### src/rtl/tod_counter_pkg.sv
// Shared types, constants and BCD helpers for the time-of-day counter.
package tod_counter_pkg;

  typedef logic [3:0] bcd_digit_t;
  typedef logic [7:0] bcd_byte_t;

  localparam bcd_byte_t BCD_59   = 8'h59;
  localparam bcd_byte_t BCD_ZERO = 8'h00;

  typedef enum logic [1:0] {
    HOLD  = 2'd0,
    COUNT = 2'd1,
    LOAD  = 2'd2
  } tod_state_t;

  function automatic logic bcd_valid(input bcd_byte_t v);
    return (v[7:4] <= 4'd9) && (v[3:0] <= 4'd9);
  endfunction

  function automatic logic bcd_lt(input bcd_byte_t a, input bcd_byte_t b);
    return (a[7:4] < b[7:4]) || ((a[7:4] == b[7:4]) && (a[3:0] < b[3:0]));
  endfunction

  function automatic bcd_byte_t to_bcd(input int unsigned n);
    return {4'((n / 32'd10) % 32'd10), 4'(n % 32'd10)};
  endfunction

  // Successor of v, wrapping to zero after last; low digit 9 carries into the high digit.
  function automatic bcd_byte_t bcd_succ(input bcd_byte_t v, input bcd_byte_t last);
    if (v == last) begin
      return BCD_ZERO;
    end else if (v[3:0] == 4'd9) begin
      return {v[7:4] + 4'd1, 4'd0};
    end else begin
      return {v[7:4], v[3:0] + 4'd1};
    end
  endfunction

endpackage

### src/rtl/tod_counter_bcd_mod_counter.sv
// Two-digit packed-BCD modulo counter; carry is the combinational wrap-out for cascading.
module bcd_mod_counter
  import tod_counter_pkg::*;
#(
  parameter int unsigned MODULUS = 60
) (
  input  logic      clk,
  input  logic      reset,
  input  logic      inc,
  input  logic      load,
  input  bcd_byte_t load_val,
  output bcd_byte_t val,
  output logic      carry
);

  localparam bcd_byte_t LAST = to_bcd(MODULUS - 32'd1);

  assign carry = inc & ~load & (val == LAST);

  // Digit register: load beats increment.
  always_ff @(posedge clk) begin
    if (reset) begin
      val <= BCD_ZERO;
    end else if (load) begin
      val <= load_val;
    end else if (inc) begin
      val <= bcd_succ(val, LAST);
    end else begin
      val <= val;
    end
  end

endmodule

### src/rtl/tod_counter.sv
// Time-of-day counter (hh:mm:ss packed BCD) with validated load handshake.
// Optional alarm comparator is built when TOD_ALARM_EN is defined.
module tod_counter
  import tod_counter_pkg::*;
#(
  parameter int unsigned HOUR_LIMIT = 24
) (
  input  logic      clk,
  input  logic      reset,
  input  logic      tick,
  input  logic      run,
  input  logic      set_valid,
  output logic      set_ready,
  input  bcd_byte_t set_hh,
  input  bcd_byte_t set_mm,
  input  bcd_byte_t set_ss,
  output bcd_byte_t hour,
  output bcd_byte_t min,
  output bcd_byte_t sec,
  output logic      min_pulse,
  output logic      hour_pulse,
  output logic      day_pulse,
  output logic      set_err
`ifdef TOD_ALARM_EN
  ,
  input  bcd_byte_t alarm_hh,
  input  bcd_byte_t alarm_mm,
  input  logic      alarm_arm,
  input  logic      alarm_ack,
  output logic      alarm
`endif
);

  localparam bcd_byte_t HOUR_LIMIT_BCD = to_bcd(HOUR_LIMIT);

  tod_state_t state_r, state_s;
  logic count_en_s, accept_s, load_ok_s, load_s, inc_s;
  logic sec_carry_s, min_carry_s, hour_carry_s;

  assign accept_s  = set_valid & set_ready;
  assign load_ok_s = bcd_valid(set_ss) && !bcd_lt(BCD_59, set_ss) &&
                     bcd_valid(set_mm) && !bcd_lt(BCD_59, set_mm) &&
                     bcd_valid(set_hh) && bcd_lt(set_hh, HOUR_LIMIT_BCD);
  assign load_s    = accept_s & load_ok_s;
  // A tick arriving with an accept is dropped so the loaded value is exact.
  assign inc_s     = count_en_s & tick & ~accept_s;

  // Next state and count enable.
  always_comb begin
    state_s    = state_r;
    count_en_s = 1'b0;
    case (state_r)
      HOLD:        count_en_s = 1'b0;
      COUNT, LOAD: count_en_s = 1'b1;
      default:     count_en_s = 1'b0;
    endcase
    if (accept_s) begin
      state_s = LOAD;
    end else if (run) begin
      state_s = COUNT;
    end else begin
      state_s = HOLD;
    end
  end

  // State, handshake and strobe registers.
  always_ff @(posedge clk) begin
    if (reset) begin
      state_r    <= HOLD;
      set_ready  <= 1'b0;
      set_err    <= 1'b0;
      min_pulse  <= 1'b0;
      hour_pulse <= 1'b0;
      day_pulse  <= 1'b0;
    end else begin
      state_r    <= state_s;
      set_ready  <= (state_s != LOAD);
      set_err    <= accept_s & ~load_ok_s;
      min_pulse  <= sec_carry_s;
      hour_pulse <= min_carry_s;
      day_pulse  <= hour_carry_s;
    end
  end

  bcd_mod_counter #(.MODULUS(60)) u_sec (
    .clk(clk), .reset(reset), .inc(inc_s), .load(load_s),
    .load_val(set_ss), .val(sec), .carry(sec_carry_s)
  );

  bcd_mod_counter #(.MODULUS(60)) u_min (
    .clk(clk), .reset(reset), .inc(sec_carry_s), .load(load_s),
    .load_val(set_mm), .val(min), .carry(min_carry_s)
  );

  bcd_mod_counter #(.MODULUS(HOUR_LIMIT)) u_hour (
    .clk(clk), .reset(reset), .inc(min_carry_s), .load(load_s),
    .load_val(set_hh), .val(hour), .carry(hour_carry_s)
  );

`ifdef TOD_ALARM_EN
  localparam bcd_byte_t HOUR_LAST = to_bcd(HOUR_LIMIT - 32'd1);

  bcd_byte_t next_hour_s, next_min_s;
  logic      alarm_hit_s;

  // The match is taken against the post-update value so alarm rises with hh:mm:00.
  assign next_min_s  = sec_carry_s ? bcd_succ(min, BCD_59) : min;
  assign next_hour_s = min_carry_s ? bcd_succ(hour, HOUR_LAST) : hour;
  assign alarm_hit_s = alarm_arm & sec_carry_s &
                       (next_hour_s == alarm_hh) & (next_min_s == alarm_mm);

  // Sticky alarm flag; a new hit wins over a same-cycle acknowledge.
  always_ff @(posedge clk) begin
    if (reset) begin
      alarm <= 1'b0;
    end else if (alarm_hit_s) begin
      alarm <= 1'b1;
    end else if (alarm_ack) begin
      alarm <= 1'b0;
    end else begin
      alarm <= alarm;
    end
  end
`endif

endmodule

### config.mk
export PLATFORM = asap7
export DESIGN_NAME = tod_counter
export DESIGN_NICKNAME = d
export VERILOG_FILES = /design/src/rtl/tod_counter_pkg.sv /design/src/rtl/tod_counter_bcd_mod_counter.sv /design/src/rtl/tod_counter.sv
export SDC_FILE = /design/constraint.sdc
export NUM_CORES = 1
export LEC_CHECK = 0
export ABC_AREA = 1
export BUFFER_PORTS_ARGS = -buffer_cell BUFx2_ASAP7_75t_R
export CAP_MARGIN = 0
export CORE_ASPECT_RATIO = 2
export CORE_MARGIN = 1.5
export CORE_UTILIZATION = 50
export CORNER = BC
export DETAILED_ROUTE_END_ITERATION = 10
export PLACE_DENSITY = 0.85
export SYNTH_ARGS = -nofsm -noshare
export SYNTH_HDL_FRONTEND = slang
export SYNTH_SLANG_ARGS = --single-unit
### constraint.sdc
# times in ps, capacitances in fF
create_clock -name clk -period 260 [get_ports clk]
set_clock_uncertainty 15 [all_clocks]
set_input_delay 13 -clock clk [delete_from_list [all_inputs] [get_ports clk]]
set_output_delay 13 -clock clk [all_outputs]
set_load 2 [all_outputs]
# [Word-level counts from Yosys, hierarchy flattened]
# Index checks and enable logic that the tools add are counted.
# W data, S select, Z words.
[op_classes] n_mux=15 reduce_logical=26 mul=0 n_bitwise=14 n_lt_le_gt_ge=12 addsub=6 n_shift=0 n_eq_ne=12 n_div=0
[ops] op="$mux W8" n=12
[ops] op="$add A4 B1 Y4 const B" n=6
[ops] op="$le A4 B4 Y1 const B" n=6
[ops] op="$eq A8 B7 Y1 const B" n=2
[ops] op="$eq A4 B4 Y1 const B" n=3
[ops] op="$and A1 B1 Y1" n=11
[ops] op="$logic_and A1 B1 Y1" n=11
[ops] op="$reduce_bool A3 Y1" n=3
[ops] op="$eq A3 B4 Y1 const A" n=2
[ops] op="$eq A8 B6 Y1 const B" n=1
[ops] op="$lt A3 B4 Y1 const A" n=2
[ops] op="$lt A4 B4 Y1 const A" n=2
[ops] op="$reduce_and A2 Y1" n=3
[ops] op="$reduce_bool A2 Y1" n=3
[ops] op="$eq A4 B2 Y1 const B" n=1
[ops] op="$lt A4 B2 Y1 const B" n=1
[ops] op="$lt A4 B3 Y1 const B" n=1
[ops] op="$logic_or A1 B1 Y1" n=3
[ops] op="$not A1 Y1" n=3
[ops] op="$eq A2 B1 Y1 const B" n=1
[ops] op="$eq A2 B2 Y1 const B" n=1
[ops] op="$logic_not A1 Y1" n=2
[ops] op="$mux W1" n=2
[ops] op="$mux W2" n=1
[ops] op="2 further kinds" n=2
[word_totals] output_inout_bits=29 mem_bits_ro=0 elab_cells=97 ram_bits=0 latchBits=0 memories=0 reg_bits=31

# [Depth between registers and ports, before layout]
# Gate-level depths: netlist of the first run.
[logic_depth] depth_word=17 mapped_depth=9

# [By module]
# A second synthesis of the first run with hierarchy kept.
[hier_totals] cells_unflattened=299 hier_area_um2=36.231
[modules_own_cells] module="bcd_mod_counter (u_min ...)" n_inst=2 seq_area_each_um2=2.333 cells_per_inst=82 area_each_um2=9.798
[modules_own_cells] module="bcd_mod_counter (u_hour)" n_inst=1 seq_area_each_um2=2.333 cells_per_inst=86 area_each_um2=10.133
[modules_own_cells] module="tod_counter" n_inst=1 seq_area_each_um2=2.041 cells_per_inst=49 area_each_um2=6.503

# [Worst setup path after synthesis of the first run]
# No wires, ideal clock.
[synth_path] path_kind="reg-to-reg" from="register u_sec.val[0]" to="register u_hour.val[7]" path_slack_ps=62.2 period_less_slack_ps=197.8 t_arrival_ps=171.6 setup_time_ps=11.1 required_time_ps=233.9 path_stages_with_launch=10 path_cell_list="DFFHQNx1 INVx4 NAND2x2 NOR2x2 NAND3x2 NOR3x2 NAND2x2 INVx2 NAND2x1 AOI21x1"
[synth_between] elab_chain_len=6
[synth_rtl] item="start, declared" line_no="tod_counter_bcd_mod_counter.sv:12" rtl="output bcd_byte_t val,"
[synth_rtl] item="start signal, assigned" line_no="tod_counter_bcd_mod_counter.sv:25" rtl="val <= load_val;"
[synth_rtl] item="start signal, assigned" line_no="tod_counter_bcd_mod_counter.sv:27" rtl="val <= bcd_succ(val, LAST);"
[synth_rtl] item="start signal, assigned" line_no="tod_counter_bcd_mod_counter.sv:29" rtl="val <= val;"
[synth_rtl] item="$eq A8 B7 Y1" line_no="tod_counter_bcd_mod_counter.sv:18" rtl="assign carry = inc & ~load & (val == LAST);"
[synth_rtl] item="$and A1 B1 Y1 (3 in series)" line_no="tod_counter_bcd_mod_counter.sv:18"
[synth_rtl] item="$reduce_bool A2 Y1 (no line)"
[synth_rtl] item="$reduce_and A2 Y1 (no line)"
[synth_rtl] item="end signal, assigned" line_no="tod_counter_bcd_mod_counter.sv:25"
[synth_rtl] item="end signal, assigned" line_no="tod_counter_bcd_mod_counter.sv:27"
[synth_rtl] item="end signal, assigned" line_no="tod_counter_bcd_mod_counter.sv:29"
[synth_rtl] item="end, declared" line_no="tod_counter_bcd_mod_counter.sv:12"
# Every way passes these cells.
# A chain may end at the register's enable or synchronous reset.

# [Worst setup path in the final report of the first run]
[layout_path] from="register u_sec.val[0]" to="register u_min.val[5]"
[layout_between] elab_chain_len=4
[layout_rtl] item="$eq A8 B7 Y1" line_no="tod_counter_bcd_mod_counter.sv:18"
[layout_rtl] item="$and A1 B1 Y1" line_no="tod_counter_bcd_mod_counter.sv:18"
[layout_rtl] item="$reduce_bool A2 Y1 (no line)"
[layout_rtl] item="$reduce_and A2 Y1 (no line)"
[layout_rtl] item="end signal, assigned" line_no="tod_counter_bcd_mod_counter.sv:25"
[layout_rtl] item="end signal, assigned" line_no="tod_counter_bcd_mod_counter.sv:27"
[layout_rtl] item="end signal, assigned" line_no="tod_counter_bcd_mod_counter.sv:29"
[layout_rtl] item="end, declared" line_no="tod_counter_bcd_mod_counter.sv:12"
# Every way passes these cells.

==> results of run 1 <==
==> what timing repair did <==
| item | CTS | global route |
|---|---|---|
| hold buffers | 59 | 0 |
| hold endpoints to repair | 26 | 0 |
| setup buffers | 0 | 0 |
==> tightest hold or removal path: stages <==
cell and delay, ps:
BUFx2 10, BUFx2 12, OR2x2 16, AOI21x1 8, NOR2x1 8
==> cell usage in the layout, fill, tap and decap left out, drive strengths merged <==
master	instances
BUF	126
AOI21	22
OR4	6
OA21	6
AND4	4
AND3	7
XOR2	10
XNOR2	1
NAND2	32
INV	50
OA211	1
AND2	16
NAND3	6
NOR2	44
OR3	1
OR2	3
NOR3	1
AO21	11
DFFHQN	31
OAI21	15
AOI22	4
OA22	1
AO22	1
==> flip-flops by register name, summed over array words and instances, names as in the netlist <==
register	cells
set_ready	1
day_pulse	1
u_hour.val	8
min_pulse	1
hour_pulse	1
u_sec.val	8
u_min.val	8
set_err	1
state_r	2
==> Yosys cell counts (2+ instances only) <==
| master | instances | area (um2) |
|---|---|---|
| BUFx3 | 2 | 0.175 |
| AND2x2 | 16 | 1.40 |
| NOR2x2 | 8 | 1.17 |
| OAI21x1 | 15 | 1.75 |
| AO21x1 | 11 | 0.962 |
| NOR2x1 | 36 | 3.15 |
| INVx3 | 2 | 0.146 |
| INVx1 | 40 | 1.75 |
| OA21x2 | 6 | 0.612 |
| NAND3x1 | 5 | 0.802 |
| AND3x1 | 7 | 0.612 |
| NAND2x2 | 6 | 0.875 |
| AOI22x1 | 4 | 0.583 |
| XOR2x2 | 10 | 1.60 |
| AOI21x1 | 22 | 2.57 |
| OR2x2 | 3 | 0.262 |
| DFFHQNx1 | 31 | 9.04 |
| BUFx2 | 2 | 0.146 |
| INVx2 | 7 | 0.408 |
| NAND2x1 | 26 | 2.27 |
| AND4x1 | 3 | 0.306 |
| OR4x1 | 6 | 0.612 |
==> power by group through the flow <==
stage | combinational, mW | sequential (mW) | clock [mW]
2_1_floorplan | 0.0258 | 0.190 | 0
3_3_place_gp | 0.0422 | 0.190 | 0
3_5_place_dp | 0.0426 | 0.190 | 0
4_1_cts | 0.0567 | 0.184 | 0.135
5_1_grt | 0.0593 | 0.184 | 0.141
6_report | 0.0568 | 0.184 | 0.134
==> how the worst max path moves through the flow <==
stage	startpoint	to	slack [ps]	depth (start not counted)
finish	u_sec.val[0]$_SDFFE_PP0P_	u_min.val[5]$_SDFFE_PP0P_	39	11
floorplan	u_sec.val[0]$_SDFFE_PP0P_	u_hour.val[7]$_SDFFE_PP0P_	62	9
detailed placement	set_ready$_SDFF_PP0_	u_sec.val[4]$_SDFFE_PP0P_	47	6
global route	u_sec.val[0]$_SDFFE_PP0P_	u_hour.val[1]$_SDFFE_PP0P_	31	10
global placement	set_ready$_SDFF_PP0_	u_sec.val[4]$_SDFFE_PP0P_	49	6
CTS	u_sec.val[0]$_SDFFE_PP0P_	u_min.val[5]$_SDFFE_PP0P_	40	11
==> cell type report <==
class / count / area share (%)
multi-input cells: 192 / 47.2
flip-flops and latches: 31 / 20.4
repair buffers: 118 / 19.6
well taps: 84 / 5.53
inverters: 50 / 5.40
clock buffers: 8 / 1.84
==> per-stage QoR <==
step / hold WS (ps) / power [mW] / std cells / worst slack [ps]
after floorplan: -0.438 / 0.216 / 278 / 62.2
after global placement: 11.9 / 0.232 / 416 / 49.2
after detailed placement: 12.1 / 0.233 / 416 / 46.5
after CTS: 0.0792 / 0.376 / 483 / 40.1
after global routing: 0.0467 / 0.384 / 483 / 30.5
final: 0.629 / 0.375 / 483 / 39.1
==> cells by family (layout without fill, tap and decap cells) <==
kind of cell,after synthesis,in the layout
AO/OA/AOI/OAI,61,61
AND/OR/NAND/NOR,120,120
flip-flops,31,31
buffers and inverters,55,176
XOR/XNOR,11,11
==> routing by layer <==
metal / up-vias / wire length [um]
M5: 0 / 40
M1: 1118 / -
M2: 1363 / 226
M7: - / 0
M3: 111 / 414
M6: 0 / 0
M4: 35 / 41
==> results.sh, run 1 <==
export IMPL_status="finished clean"
export IMPL_synthAdderAreaFrac_pct=0
export IMPL_regToRegEndpoint="u_min.val[5]$_SDFFE_PP0P_"
export IMPL_ff_latch_area_um2=9.04
export IMPL_combinationalPowerShare_pct=15.1
export IMPL_period_share_pct=84.9
export IMPL_crit_path_frequent_cell="NAND2x2"
export IMPL_start_util_pct=50.7
export IMPL_track_usage_pct=7.28
export IMPL_grtUsagem3_pct=17.4
export IMPL_synthFlopType="DFFHQNx1"
export IMPL_first_pass_iters=2
export IMPL_gr_total_overflow=0
export IMPL_core_area_um2=64.9
export IMPL_holdCritStartpoint="set_ss[4]"
export IMPL_synthCells=278
export IMPL_use_m4_pct=1.97
export IMPL_dp_hpwl_um=568
export IMPL_rr_startpoint="u_sec.val[0]$_SDFFE_PP0P_"
export IMPL_max_freq_ghz=4.53
export IMPL_crit_buf_inv=3
export IMPL_swShare_pct=25.4
export IMPL_worstPathArrival_ps=245
export IMPL_insertion_delay_ps=41
export IMPL_finalHoldViolations=0
export IMPL_netSwitchingPower_uw=95.3
export IMPL_drc=0
export IMPL_grt_max_degree=20
export IMPL_synth_comb_area_leader="simple AND/OR/NAND/NOR gates"
export IMPL_final_util_pct=68.2
export IMPL_multi_input_area_um2=20.9
export IMPL_busiest_layer="M3"
export IMPL_clk_path_buf_depth=2
export IMPL_synth_simple_area_share_pct=37.2
export IMPL_drt_iter0_drc=24
export IMPL_gp_congestion=0.551
export IMPL_gr_usage_m2_pct=12.2
export IMPL_ys_seq_area_share_pct=27.5
export IMPL_seqPwrFrac_pct=49.0
export IMPL_place_area_um2=39.2
export IMPL_ctsResizeCount=0
export IMPL_cell_internal_pwr_uw=279
export IMPL_grt_pass1_vias=2784
export IMPL_irDropWorstVdd_v=0.00484
export IMPL_cap_violations=0
export IMPL_synth_cell_types=32
export IMPL_ys_warn_count=1
export IMPL_finalSetupTns_ps=0
export IMPL_ant_nets=0
export IMPL_final_max_slew_viol_count=0
export IMPL_worstPathMaxFanout=6
export IMPL_r2r_cells=11
export IMPL_clk_pin_slew_ps=15
export IMPL_p_clk_share_pct=35.8
export IMPL_fillCellCount=357
export IMPL_period_needed_ps=221
export IMPL_synth_compound_area_share_pct=20.9
export IMPL_drive_gt1_share_pct=47.6
export IMPL_endpoint_kind="flop"
export IMPL_finalWirelength_um=723
export IMPL_hp_class="in2reg"
export IMPL_netlist_area_um2=32.9
export IMPL_io_buffers=57
export IMPL_h_tree_depth=2
export IMPL_synth_area_per_cell_um2=0.118
export IMPL_cp_top_family="simple AND/OR/NAND/NOR gates"
export IMPL_startpoint_type="flop"
export IMPL_boundaryPins=58
export IMPL_std_cell_rows=42
export IMPL_die_area_um2=126
export IMPL_die_width_um=8.74
export IMPL_ys_ff_latch=31
export IMPL_worstMarginPinSlew_ps=82.9
export IMPL_vias_per_cell=5.44
export IMPL_worstSetupPathType="reg2reg"
export IMPL_grt_pass1_wl_mm=1.20
export IMPL_slew_headroom_pct=74.1
export IMPL_async_flop_share_pct=0
export IMPL_hold_depth=5
export IMPL_cts_root_buf="BUFx4"
export IMPL_vias=2627
export IMPL_min_to="u_sec.val[4]$_SDFFE_PP0P_"
export IMPL_n_antenna_cell=0
export IMPL_r2r_setup_slack_ps=39
export IMPL_wire_per_inst_um=1.50
export IMPL_cts_tree="built"
export IMPL_synthXorXnorAreaFrac_pct=5.41
export IMPL_syn_nets=307
export IMPL_cp_required_ps=284
export IMPL_dieHeight_um=14.5
export IMPL_p_per_area_mw_per_mm2=8460
export IMPL_setup_violations=0
export IMPL_cts_buffers=5
export IMPL_area_delta_synth_final_pct=34.6
export IMPL_fin_nets=427
export IMPL_clock_sinks=31
export IMPL_critPathSlowestCell="DFFHQNx1"
export IMPL_fin_area_um2=44.3
export IMPL_critPathMaxStageDelay_ps=54
export IMPL_crit_chain="INVx4 -> NAND2x2 -> NOR2x2 -> NAND2x2 -> NOR2x2 -> NAND2x2 -> OAI21x1 -> OAI21x1 -> BUFx2 -> AOI21x1 -> BUFx2"
export IMPL_leakage_nw=28.7
export IMPL_rsz0062_at_grt="false"
Power figures use the tool's default switching activity.
==> inputs of run 2 (changes only) <==
--- a/config.mk
+++ b/config.mk
@@ -5,7 +5,7 @@
 export SDC_FILE = /design/constraint.sdc
 export NUM_CORES = 1
 export LEC_CHECK = 0
-export ABC_AREA = 1
+export ABC_AREA = 0
 export BUFFER_PORTS_ARGS = -buffer_cell BUFx2_ASAP7_75t_R
 export CAP_MARGIN = 0
 export CORE_ASPECT_RATIO = 2
@@ -13,7 +13,7 @@
 export CORE_UTILIZATION = 50
 export CORNER = BC
 export DETAILED_ROUTE_END_ITERATION = 10
-export PLACE_DENSITY = 0.85
+export PLACE_DENSITY = 0.86
 export SYNTH_ARGS = -nofsm -noshare
 export SYNTH_HDL_FRONTEND = slang
 export SYNTH_SLANG_ARGS = --single-unit
==> constraint.sdc (replaced) <==
# times in ps, capacitances in fF
create_clock -name clk -period 210 [get_ports clk]
set_clock_uncertainty 15 [all_clocks]
set_input_delay 10.5 -clock clk [delete_from_list [all_inputs] [get_ports clk]]
set_output_delay 10.5 -clock clk [all_outputs]
set_load 2 [all_outputs]
==> run 2 against run 1 <==
Compared with the run above:
- flip-flop and latch count unchanged
- sequential power up 22%
- worst setup slack worse by 35 ps
- via count up 11%
- cell count down 4.3%
- critical endpoint is now u_hour.val[4]$_SDFFE_PP0P_
- largest cell class unchanged
- highest routed layer unchanged
==> results.sh, run 2 <==
export IMPL_status="finished clean"
export IMPL_fin_nets=412
export IMPL_cts_buffers=5
export IMPL_syn_nets=269
export IMPL_yosysTopAreaCell="DFFHQNx1"
export IMPL_vias=2920
export IMPL_hp_class="in2reg"
export IMPL_netlist_area_um2=29.1
export IMPL_worstPathMaxFanout=7
export IMPL_synthFlopType="DFFHQNx1"
export IMPL_ys_ff_latch=31
export IMPL_top_regs="u_hour.val (8), u_min.val (8), u_sec.val (8)"
export IMPL_finalHoldViolations=0
export IMPL_dieHeight_um=13.8
export IMPL_rr_startpoint="u_sec.val[5]$_SDFFE_PP0P_"
export IMPL_drive_gt1_share_pct=60.9
export IMPL_gr_total_overflow=0
export IMPL_synth_area_leaders="DFFHQNx1 (31%), OA21x2 (6.0%), AND2x2 (5.7%), AND3x1 (5.4%), INVx1 (4.7%)"
export IMPL_cts_tree="built"
export IMPL_slew_headroom_pct=87.9
export IMPL_track_usage_pct=8.87
export IMPL_io_buffers=57
export IMPL_fillCellCount=261
export IMPL_synthCells=240
export IMPL_grt_max_degree=22
export IMPL_n_antenna_cell=0
export IMPL_hold_ws_ps=1.37
export IMPL_finalSetupTns_ps=0
export IMPL_final_util_pct=75.6
export IMPL_rsz0062_at_grt="true"
export IMPL_final_cell_mix="BUFx2 (118), BUFx3 (35), INVx1 (31)"
export IMPL_std_cell_rows=39
export IMPL_worstSetupPathType="reg2reg"
export IMPL_critPathSlowestCell="OR5x2"
export IMPL_place_area_um2=37.7
export IMPL_setup_worst_path_start="u_sec.val[5]$_SDFFE_PP0P_"
export IMPL_startpoint_type="flop"
export IMPL_vias_per_cell=6.32
export IMPL_fin_area_um2=42.6
export IMPL_synth_cell_types=36
export IMPL_die_width_um=8.39
export IMPL_period_share_pct=98.0
export IMPL_first_pass_iters=4
export IMPL_setup_violations=0
export IMPL_drc=0
export IMPL_ant_nets=0
export IMPL_dp_slack_ps=0.546
export IMPL_max_freq_ghz=4.86
export IMPL_leakage_nw=30.1
export IMPL_synth_area_per_cell_um2=0.121
export IMPL_grt_pass1_vias=2824
export IMPL_dp_hpwl_um=620
export IMPL_fin_cells=462
export IMPL_synth_top_area_share_pct=31.1
export IMPL_grt_pass1_wl_mm=1.32
export IMPL_final_max_slew_viol_count=0
export IMPL_final_common_cell="BUFx2"
export IMPL_worstMarginPinSlew_ps=38.9
export IMPL_p_per_area_mw_per_mm2=10700
export IMPL_r2r_setup_slack_ps=4
export IMPL_cts_root_buf="BUFx2"
export IMPL_start_util_pct=51.6
export IMPL_period_needed_ps=206
export IMPL_insertion_delay_ps=40
export IMPL_core_area_um2=56.3
export IMPL_cap_violations=0
export IMPL_irDropWorstVdd_v=0.00682
export IMPL_clk_pin_slew_ps=25
export IMPL_dp_cells=398
export IMPL_h_tree_depth=2
export IMPL_r2r_cells=5
export IMPL_async_flop_share_pct=0
export IMPL_critPathMaxStageDelay_ps=47
export IMPL_worst_slack_ps=4.17
export IMPL_ys_warn_count=1
export IMPL_clock_sinks=31
export IMPL_boundaryPins=58
export IMPL_ys_seq_area_share_pct=31.1
export IMPL_wire_per_inst_um=1.81
export IMPL_worstPathArrival_ps=229
export IMPL_clk_path_buf_depth=2
export IMPL_area_delta_synth_final_pct=46.5
export IMPL_crit_chain="INVx2 -> OR4x2 -> OR5x2 -> OR4x1 -> OA211x2"
export IMPL_crit_path_end="u_hour.val[4]$_SDFFE_PP0P_"
export IMPL_endpoint_kind="flop"
export IMPL_cp_required_ps=233
export IMPL_regToRegEndpoint="u_hour.val[4]$_SDFFE_PP0P_"
export IMPL_gp_congestion=0.548
export IMPL_drt_iter0_drc=37
export IMPL_total_power_uw=457
export IMPL_yosys_top_cells_count="DFFHQNx1 (31), INVx1 (31), AND2x2 (19), AND3x1 (18), OA21x2 (17)"
export IMPL_finalWirelength_um=834
export IMPL_die_area_um2=116
==> run 2: worst min-delay path by stage <==
stage | from | end | slack [ps] | cells after the start
2_1_floorplan | run | state_r[0]$_SDFF_PP0_ | -5 | 1
3_3_place_gp | run | state_r[0]$_SDFF_PP0_ | 8 | 2
3_5_place_dp | run | state_r[0]$_SDFF_PP0_ | 9 | 2
4_1_cts | set_mm[3] | u_min.val[3]$_SDFFE_PP0P_ | 0.5 | 4
5_1_grt | set_mm[3] | u_min.val[3]$_SDFFE_PP0P_ | 0.1 | 4
6_report | set_mm[3] | u_min.val[3]$_SDFFE_PP0P_ | 1 | 4
==> run 2: final cells by class <==
type / instances / area (um2) / area share (%)
clock buffers: 7 / 0.714 / 1.68
clock inverters: 1 / 0.0729 / 0.171
inverters: 35 / 1.63 / 3.84
multi-input cells: 161 / 17.4 / 40.8
well taps: 78 / 2.27 / 5.34
repair buffers: 149 / 11.4 / 26.9
flip-flops and latches: 31 / 9.05 / 21.3
==> run 2: kinds of logic after synthesis <==
kind of cell	synth area share (%)
compound gates	24.5
flops	31.1
buf+inv	9.13
xor+xnor	4.42
simple gates	30.8
==> run 2: power by group <==
| part | total [mW] | switching [mW] | internal (mW) |
|---|---|---|---|
| combinational | 0.0694 | 0.0292 | 0.0402 |
| clock | 0.163 | 0.0848 | 0.0779 |
| sequential | 0.225 | 0.00163 | 0.223 |
| total | 0.457 | 0.116 | 0.341 |
==> run 2: routing by layer <==
metal	wire, um	GRT usage (%)
M2	241	14.9
M3	489	21.7
M4	69	2.14
M7	0	0
M6	0	0
M5	34	3.27
==> run 2: repair_timing <==
item | 4_1_cts | 5_1_grt
gates resized for setup | 0 | 0
endpoints found under the setup margin | 0 | 1
endpoints found under the hold margin | 24 | 2
hold buffers | 54 | 2
setup buffers | 0 | 0
==> run 2: worst max-delay path: cells and delay by family (launching register included) <==
family | cells | cell delay (ps)
flops | 1 | 46
compound gates | 1 | 25
simple gates | 3 | 107
buf+inv | 1 | 10
==> inputs of run 3 (changes only) <==
==> constraint.sdc (replaced) <==
# times in ps, capacitances in fF
create_clock -name clk -period 260 [get_ports clk]
set_clock_uncertainty 15 [all_clocks]
set_input_delay 13 -clock clk [delete_from_list [all_inputs] [get_ports clk]]
set_output_delay 13 -clock clk [all_outputs]
set_load 1 [all_outputs]
==> run 3 against run 2 <==
Compared with the run above:
- cell count down 8.0%
- sequential share of layout area up 1.7 points
- via count down 7.3%
- combinational power down 28%
- register-to-register slack better by 21 ps
- total power down 21%
- largest power group unchanged
- highest routed layer unchanged
==> results.sh, run 3 (synthesis gave the netlist of run 2 again) <==
export IMPL_drc=0
export IMPL_drive_gt1_share_pct=56.5
export IMPL_cap_violations=0
export IMPL_worstPathMaxFanout=9
export IMPL_grt_max_degree=25
export IMPL_hold_ws_ps=1.23
export IMPL_worstSetupPathType="reg2reg"
export IMPL_p_per_area_mw_per_mm2=9210
export IMPL_r2r_cells=6
export IMPL_leakage_nw=25.8
export IMPL_insertion_delay_ps=39
export IMPL_period_needed_ps=235
export IMPL_finalHoldViolations=0
export IMPL_die_width_um=8.39
export IMPL_gp_congestion=0.550
export IMPL_startpoint_type="flop"
export IMPL_finalSetupTns_ps=0
export IMPL_area_delta_synth_final_pct=35.5
export IMPL_setup_violations=0
export IMPL_final_common_cell="BUFx2"
export IMPL_holdCritStartpoint="set_hh[0]"
export IMPL_cts_root_buf="BUFx2"
export IMPL_hold_depth=5
export IMPL_fin_nets=375
export IMPL_cts_tree="built"
export IMPL_vias_per_cell=6.37
export IMPL_worstPathArrival_ps=252
export IMPL_status="finished clean"
export IMPL_regToRegEndpoint="u_hour.val[2]$_SDFFE_PP0P_"
export IMPL_die_area_um2=116
export IMPL_std_cell_rows=39
export IMPL_gr_total_overflow=0
export IMPL_vias=2706
export IMPL_irDropWorstVdd_v=0.00580
export IMPL_h_tree_depth=2
export IMPL_grt_pass1_vias=2670
export IMPL_endpoint_kind="flop"
export IMPL_r2r_setup_slack_ps=25
export IMPL_top_regs="u_hour.val (8), u_min.val (8), u_sec.val (8)"
export IMPL_min_to="u_hour.val[0]$_SDFFE_PP0P_"
export IMPL_clock_sinks=31
export IMPL_multi_input_area_um2=17.4
export IMPL_final_cell_mix="BUFx2 (114), INVx1 (31), DFFHQNx1 (31)"
export IMPL_grt_pass1_wl_mm=1.23
export IMPL_postCtsSetupRepairBufs=0
export IMPL_cp_required_ps=277
export IMPL_boundaryPins=58
export IMPL_rsz0062_at_grt="false"
export IMPL_period_share_pct=90.4
export IMPL_dp_hpwl_um=561
export IMPL_cts_buffers=5
export IMPL_ant_nets=0
export IMPL_wl_m2_um=218
export IMPL_final_max_slew_viol_count=0
export IMPL_route_m3_wl_um=445
export IMPL_place_area_um2=34.8
export IMPL_rr_startpoint="u_sec.val[2]$_SDFFE_PP0P_"
export IMPL_hp_class="in2reg"
export IMPL_slew_headroom_pct=79.3
export IMPL_first_pass_iters=4
export IMPL_drt_iter0_drc=32
export IMPL_dieHeight_um=13.8
export IMPL_fillCellCount=304
export IMPL_clk_pin_slew_ps=25
export IMPL_ff_latch_area_um2=9.04
export IMPL_ctsResizeCount=0
export IMPL_core_area_um2=56.3
export IMPL_m4_wirelength_um=73
export IMPL_io_buffers=57
export IMPL_start_util_pct=51.6
export IMPL_clk_path_buf_depth=2
export IMPL_fin_area_um2=39.4
export IMPL_n_antenna_cell=0
export IMPL_finalWirelength_um=781
export IMPL_max_freq_ghz=4.25
export IMPL_worstMarginPinSlew_ps=66.2
export IMPL_wire_per_inst_um=1.84
export IMPL_track_usage_pct=8.39
## run 3: cell types whose count changed in the layout (fill, tap and decap cells not counted)
cell	before	now
BUFx2	118	114
BUFx3	35	2
DFFHQNx1	30	31
DFFHQNx2	1	0
## run 3: worst max path at each step
| stage | slack, ps | cells after the start | start | to |
|---|---|---|---|---|
| 2_1_floorplan | 38 | 6 | u_sec.val[2]$_SDFFE_PP0P_ | u_hour.val[4]$_SDFFE_PP0P_ |
| 5_1_grt | 21 | 6 | u_sec.val[2]$_SDFFE_PP0P_ | u_hour.val[1]$_SDFFE_PP0P_ |
| 3_3_place_gp | 31 | 5 | u_sec.val[2]$_SDFFE_PP0P_ | u_hour.val[4]$_SDFFE_PP0P_ |
| 4_1_cts | 27 | 6 | u_sec.val[2]$_SDFFE_PP0P_ | u_hour.val[2]$_SDFFE_PP0P_ |
| 6_report | 25 | 6 | u_sec.val[2]$_SDFFE_PP0P_ | u_hour.val[2]$_SDFFE_PP0P_ |
| 3_5_place_dp | 28 | 5 | u_sec.val[2]$_SDFFE_PP0P_ | u_hour.val[4]$_SDFFE_PP0P_ |
## run 3: worst max-delay path, cell delays in order (launching register included)
cell and delay (ps):
DFFHQNx1 54, INVx4 9, OR4x1 44, OR5x2 52, OA33x2 29, AOI21x1 9
BUFx2 14
## run 3: timing repair
| item | in CTS | in global routing |
|---|---|---|
| hold endpoints to repair | 24 | 0 |
| hold buffers | 52 | 0 |
| setup endpoints to repair | 0 | 0 |
## run 3: final cells by class
class | instances | area share, %
Clock inverter | 1 | 0.185
Clock buffer | 7 | 1.81
Timing Repair Buffer | 112 | 21.0
Multi-Input combinational cell | 161 | 44.1
Sequential cell | 31 | 23.0
Tap cell | 78 | 5.78
Inverter | 35 | 4.15
## run 3: where the power goes
group	switching, mW	internal, mW
Combinational	0.0217	0.0286
Sequential	0.00138	0.180
Clock	0.0678	0.0630
## run 3: per-layer routing
| metal | GRT usage [%] | part of all wire, % | up-vias |
|---|---|---|---|
| M1 | - | - | 1073 |
| M2 | 13.3 | 28 | 1399 |
| M3 | 19.9 | 57 | 184 |
| M4 | 3.01 | 9.3 | 50 |
| M5 | 3.85 | 5.5 | 0 |
| M6 | 0 | 0 | 0 |
| M7 | 0 | 0 | - |
## run 3: per-stage QoR
step                setup WS (ps)  total power [mW]  utilization, %  std cells
finish                       25.0             0.363            69.9        425
global route                 21.3             0.370            69.9        425
CTS                          26.5             0.362            69.9        425
detailed placement           28.2             0.224            61.8        365
global placement             30.7             0.224            61.8        365
floorplan                    37.8             0.209               -        240
